**src/rtl/if_fetch_queue.sv**
```systemverilog
// Fetch stage: in-order PC generator issuing to imem plus a DEPTH-entry {pc,inst} queue
// toward decode. Redirect reloads the PC, flushes the queue and drops in-flight responses.
module if_fetch_queue #(
  parameter int                ADDR_W   = 32,
  parameter int                INST_W   = 32,
  parameter int                DEPTH    = 4,
  parameter logic [ADDR_W-1:0] RESET_PC = 32'h1C000000
) (
  input  logic                       clk,
  input  logic                       reset,
  input  logic                       redirect_valid,
  input  logic [ADDR_W-1:0]          redirect_pc,
  output logic                       inst_req_valid,
  input  logic                       inst_req_ready,
  output logic [ADDR_W-1:0]          inst_req_addr,
  input  logic                       inst_resp_valid,
  input  logic [INST_W-1:0]          inst_resp_data,
  output logic                       out_valid,
  input  logic                       out_ready,
  output logic [ADDR_W+INST_W-1:0]   out_bus,
  output logic [$clog2(DEPTH+1)-1:0] fq_count
);

  localparam int                CNT_W = $clog2(DEPTH + 1);
  localparam int                PTR_W = $clog2(DEPTH);
  localparam int                ENT_W = ADDR_W + INST_W;
  localparam logic [ADDR_W-1:0] STEP  = ADDR_W'(INST_W / 8);

  logic [ADDR_W-1:0] pc_q;
  logic [ADDR_W-1:0] resp_pc_q;
  logic [CNT_W-1:0]  outstanding_q;
  logic [CNT_W-1:0]  drop_cnt_q;
  logic [CNT_W-1:0]  count_q;
  logic [PTR_W-1:0]  wr_ptr_q;
  logic [PTR_W-1:0]  rd_ptr_q;
  logic [ENT_W-1:0]  mem_q [DEPTH];

  logic [CNT_W:0] credit_used;
  logic           req_fire;
  logic           resp_drop;
  logic           push;
  logic           pop;

  // Queued entries plus in-flight requests never exceed DEPTH, so a push always has room.
  assign credit_used    = {1'b0, count_q} + {1'b0, outstanding_q};
  assign inst_req_valid = reset && !redirect_valid && (credit_used < (CNT_W+1)'(DEPTH));
  assign inst_req_addr  = pc_q;
  assign req_fire       = inst_req_valid && inst_req_ready;

  assign resp_drop = (drop_cnt_q != '0) || redirect_valid;
  assign push      = inst_resp_valid && !resp_drop;
  assign pop       = out_valid && out_ready && !redirect_valid;

  assign out_valid = (count_q != '0);
  assign out_bus   = out_valid ? mem_q[rd_ptr_q] : '0;
  assign fq_count  = count_q;

  always_ff @(posedge clk or negedge reset) begin
    if (!reset) begin
      pc_q          <= RESET_PC;
      resp_pc_q     <= RESET_PC;
      outstanding_q <= '0;
      drop_cnt_q    <= '0;
      count_q       <= '0;
      wr_ptr_q      <= '0;
      rd_ptr_q      <= '0;
    end else begin
      // Dropped requests keep holding credit until their response returns.
      outstanding_q <= outstanding_q + CNT_W'(req_fire) - CNT_W'(inst_resp_valid);
      if (redirect_valid) begin
        pc_q       <= redirect_pc;
        resp_pc_q  <= redirect_pc;
        count_q    <= '0;
        wr_ptr_q   <= '0;
        rd_ptr_q   <= '0;
        drop_cnt_q <= outstanding_q - CNT_W'(inst_resp_valid);
      end else begin
        if (req_fire)
          pc_q <= pc_q + STEP;
        if (inst_resp_valid && (drop_cnt_q != '0))
          drop_cnt_q <= drop_cnt_q - CNT_W'(1);
        if (push) begin
          resp_pc_q <= resp_pc_q + STEP;
          wr_ptr_q  <= wr_ptr_q + PTR_W'(1);
        end
        if (pop)
          rd_ptr_q <= rd_ptr_q + PTR_W'(1);
        count_q <= count_q + CNT_W'(push) - CNT_W'(pop);
      end
    end
  end

  always_ff @(posedge clk) begin
    if (push)
      mem_q[wr_ptr_q] <= {resp_pc_q, inst_resp_data};
  end

`ifndef SYNTHESIS
  resp_needs_credit: assert property (@(posedge clk) disable iff (!reset)
    inst_resp_valid |-> (outstanding_q != '0));
`endif

endmodule
```
**config.mk**
```make
export PLATFORM = asap7
export DESIGN_NAME = if_fetch_queue
export DESIGN_NICKNAME = d
export VERILOG_FILES = /design/src/rtl/if_fetch_queue.sv
export SDC_FILE = /design/constraint.sdc
export NUM_CORES = 1
export LEC_CHECK = 0
export ABC_CLOCK_PERIOD_IN_PS = 752
export BUFFER_PORTS_ARGS = -buffer_cell BUFx4_ASAP7_75t_R
export CAP_MARGIN = 5
export CORE_ASPECT_RATIO = 1.5
export CORE_MARGIN = 1.2
export CORE_UTILIZATION = 55
export CORNER = BC
export DETAILED_ROUTE_END_ITERATION = 10
export GPL_TIMING_DRIVEN = 1
export PLACE_DENSITY = 0.76
export SLEW_MARGIN = 40
export SYNTH_ARGS = -nofsm -noshare
export SYNTH_HDL_FRONTEND = slang
export SYNTH_SLANG_ARGS = --single-unit
export TNS_END_PERCENT = 30
```
**constraint.sdc**
```tcl
# times in ps, capacitances in fF
create_clock -name clk -period 752 [get_ports clk]
set_input_delay 75.2 -clock clk [delete_from_list [all_inputs] [get_ports clk]]
set_output_delay 75.2 -clock clk [all_outputs]
set_load 2 [all_outputs]
```
==> reports/metrics.cfg <==
[floorplan]
rows = 94
core_sq_um = 432
die_h_um = 28.0
initial_utilization_pct = 55.8
die_area_sq_um = 546
io_pins = 171
chipWidth_um = 19.5

[pwr]
clockPowerShare_pct = 18.5
leakage_nw = 175
cell_internal_pwr_mw = 1.74
p_sw_mw = 0.804
pwr-share-comb_pct = 42.7
powerDensity_mw_per_mm2 = 9580
seqPwrFrac_pct = 38.8
ir_drop_mv = 2.86
power.total_mw = 2.55
swShare_pct = 31.6

[logic_synthesis]
synthCells = 1844
syn_area_sq_um = 241
syn_avg_cell_area_sq_um = 0.131
ys_warn_count = 1
synth_compound_area_share_pct = 24.5
synth_cell_type_count = 41
synth-xor-area-share_pct = 2.68
ys_ff_latch = 331
synth_comb_area_leader = compound AO/OA/AOI/OAI gates
yosysSeqAreaShare_pct = 42.8
yosys.area_share.simple_pct = 21.4
synthAdderAreaFrac_pct = 0.170

[global_route]
grt_max_degree = 141
gr-usage-m2_pct = 23.8
overflow = 0
grt_pass1_vias = 15100
grt_usage_pct = 10.6
m3_usage_pct = 23.3
busiest_layer = M2
grt_pass1_wl_um = 7720
m4_usage_pct = 2.24

[detailed_routing]
wl_per_cell_um = 2.26
drc = 0
drt-initial-drc-count = 519
first_pass_iters = 4
vias_per_cell = 7.50
antenna_left = 0
dr_total_vias = 16300
routed_wl_um = 4920

[setup_path]
rr_startpoint = drop_cnt_q[2]
worst-path-buf-inv = 4
cp.arrival_ps = 389
critPathKind = reg2out
critPathMaxStageDelay_ps = 92
critPathMaxFanout = 68
critPathSlowestCell = DFFASRHQNx1
crit_path_start_kind = register
r2r_cells = 6
cp_data_required_time_ps = 677
r2r-end = mem_q[1][25]
worstPathCellList = BUFx6f > BUFx16f > BUFx16f > OA211x2 > OA21x2 > BUFx4
crit_family = buffers and inverters
crit_path_end_kind = primary output
crit_path_frequent_cell = BUFx16f
regToRegSetupSlack_ps = 414

[clock_network]
clockBufferDepth = 3
cts_num_sinks = 331
postCtsSetupBuffers = 0
cts_hold_buf = 0
numCtsBuffers = 17
clk_latency_ps = 68
clk_pin_slew_ps = 21
cts-root-buf = BUFx8
tritoncts = done
cts_max_level = 1
cts_resized = 0

[placement]
gp_congestion = 0.564
placed_cell_area_sq_um = 259
dpl.hpwl_um = 3370
pre_cts_ws_ps = 377
port-buffer-count = 170

[sta]
finalCritPeriodShare_pct = 61.8
min_period_ps = 464
rsz0062_at_grt = false
worst_slack_ps = 288
hold_viol_final = 0
fmax_mhz = 2150
slew_violations = 0
tns_ps = 0
setup_violations = 0
finalClockSkew_ps = 8.06
tightest_slew_ps = 198
slew_headroom_pct = 38.2

[cells_and_area]
nFillCells = 2246
nets = 2049
syn_to_final_growth_pct = 10.5
multi_input_comb_area_sq_um = 118
fin_area_sq_um = 266
final_cell_mix = DFFHQNx1 (256), NAND2x1 (214), INVx1 (177)
drive_above_1_share_pct = 36.2
final-seq-area_sq_um = 103
layout_commonest_cell = DFFHQNx1
final_core_util_pct = 61.6
diodes = 0

[worst_hold_path]
min_path_type = in2async

[job]
max-cap-violations = 0

[run_status]
status = complete, no violations

## metrics by stage
stage	std cells	hold WS, ps
floorplan	1918	36.5
global placement	2132	37.2
detailed placement	2144	37.5
CTS	2173	15.6
global route	2175	14.8
finish	2175	15.7
## layer usage
metal  part of all wire [%]  wire, um
M4                      9.0       444
M3                       52      2550
M5                      1.9        93
M2                       37      1820
M7                        0         0
M6                        0         0
## worst register-to-register path: stages, from the launching register on
cell and delay (ps):
DFFASRHQNx1 55, AND4x2 40, AND2x2 24, AND3x2 87, BUFx3 74, AND2x2 38, AO21x1 12
## cell type report
class	instances	area share, %
well taps	188	2.06
clock buffers	24	2.39
tie cells	75	1.23
flip-flops and latches	331	38.7
repair buffers	199	8.24
inverters	178	2.94
multi-input cells	1175	44.2
clock inverters	5	0.170
## sequential cells by signal, indices dropped and copies added (netlist names)
signal and count:
mem_q 256, rd_ptr_q 2, inst_req_addr 31, wr_ptr_q 2, resp_pc_q 31, drop_cnt_q 3
fq_count 3, outstanding_q 3
## power groups by stage
stage	clock, mW	sequential (mW)	combinational (mW)
after floorplan	0	0.979	0.802
after global placement	0	1.01	1.08
after detailed placement	0	1.01	1.08
after CTS	0.475	0.989	1.09
after global routing	0.491	0.995	1.13
final	0.472	0.988	1.09
## synthesized netlist by cell type
| cell | number | area, sq um |
|---|---|---|
| AND2x2 | 149 | 13.0 |
| AND2x4 | 1 | 0.146 |
| AND3x1 | 13 | 1.14 |
| AND4x1 | 7 | 0.714 |
| AND4x2 | 1 | 0.117 |
| AND5x1 | 5 | 0.583 |
| AO211x2 | 1 | 0.233 |
| AO21x1 | 176 | 15.4 |
| AO221x1 | 6 | 0.875 |
| AO22x1 | 12 | 1.57 |
| AO22x2 | 1 | 0.146 |
| AO32x1 | 5 | 0.583 |
| AOI211x1 | 1 | 0.175 |
| AOI21x1 | 65 | 7.58 |
| BUFx2 | 128 | 9.33 |
| BUFx3 | 22 | 1.92 |
| BUFx4f | 5 | 0.583 |
| BUFx5 | 2 | 0.233 |
| BUFx6f | 2 | 0.292 |
| DFFASRHQNx1 | 75 | 28.4 |
| DFFHQNx1 | 256 | 74.6 |
| FAx1 | 2 | 0.408 |
| INVx1 | 177 | 7.74 |
| INVx4 | 1 | 0.0875 |
| NAND2x1 | 214 | 18.7 |
| NAND3x1 | 2 | 0.321 |
| NOR2x1 | 76 | 6.65 |
| NOR3x1 | 2 | 0.321 |
| OA211x2 | 141 | 16.4 |
| OA21x2 | 137 | 14.0 |
| OAI21x1 | 18 | 2.10 |
| OR2x2 | 13 | 1.14 |
| OR3x1 | 34 | 2.97 |
| OR3x2 | 3 | 0.306 |
| OR4x1 | 36 | 3.67 |
| OR4x2 | 1 | 0.117 |
| OR5x1 | 13 | 1.52 |
| TIEHIx1 | 1 | 0.0437 |
| XNOR2x1 | 3 | 0.525 |
| XNOR2x2 | 24 | 3.85 |
| XOR2x2 | 13 | 2.08 |
## how the worst max path moves through the flow
stage | to | slack (ps) | start | depth (start not counted)
finish | out_bus[30] | 288 | rd_ptr_q[0] | 6
global route | out_bus[26] | 296 | rd_ptr_q[0] | 6
CTS | out_bus[29] | 325 | rd_ptr_q[0] | 4
detailed placement | mem_q[1][30] | 377 | inst_resp_valid | 7
global placement | mem_q[1][31] | 380 | inst_resp_valid | 7
floorplan | fq_count[2] | 453 | inst_resp_valid | 10
## cells by family after synthesis
logic type	after synthesis
DFF	331
xor gates and xnor gates	40
adders and majority gates	2
AOI/OAI and AO/OA	563
and+or+nand+nor	570
buffers and inverters	337
other	1
Power figures use the tool's default switching activity.
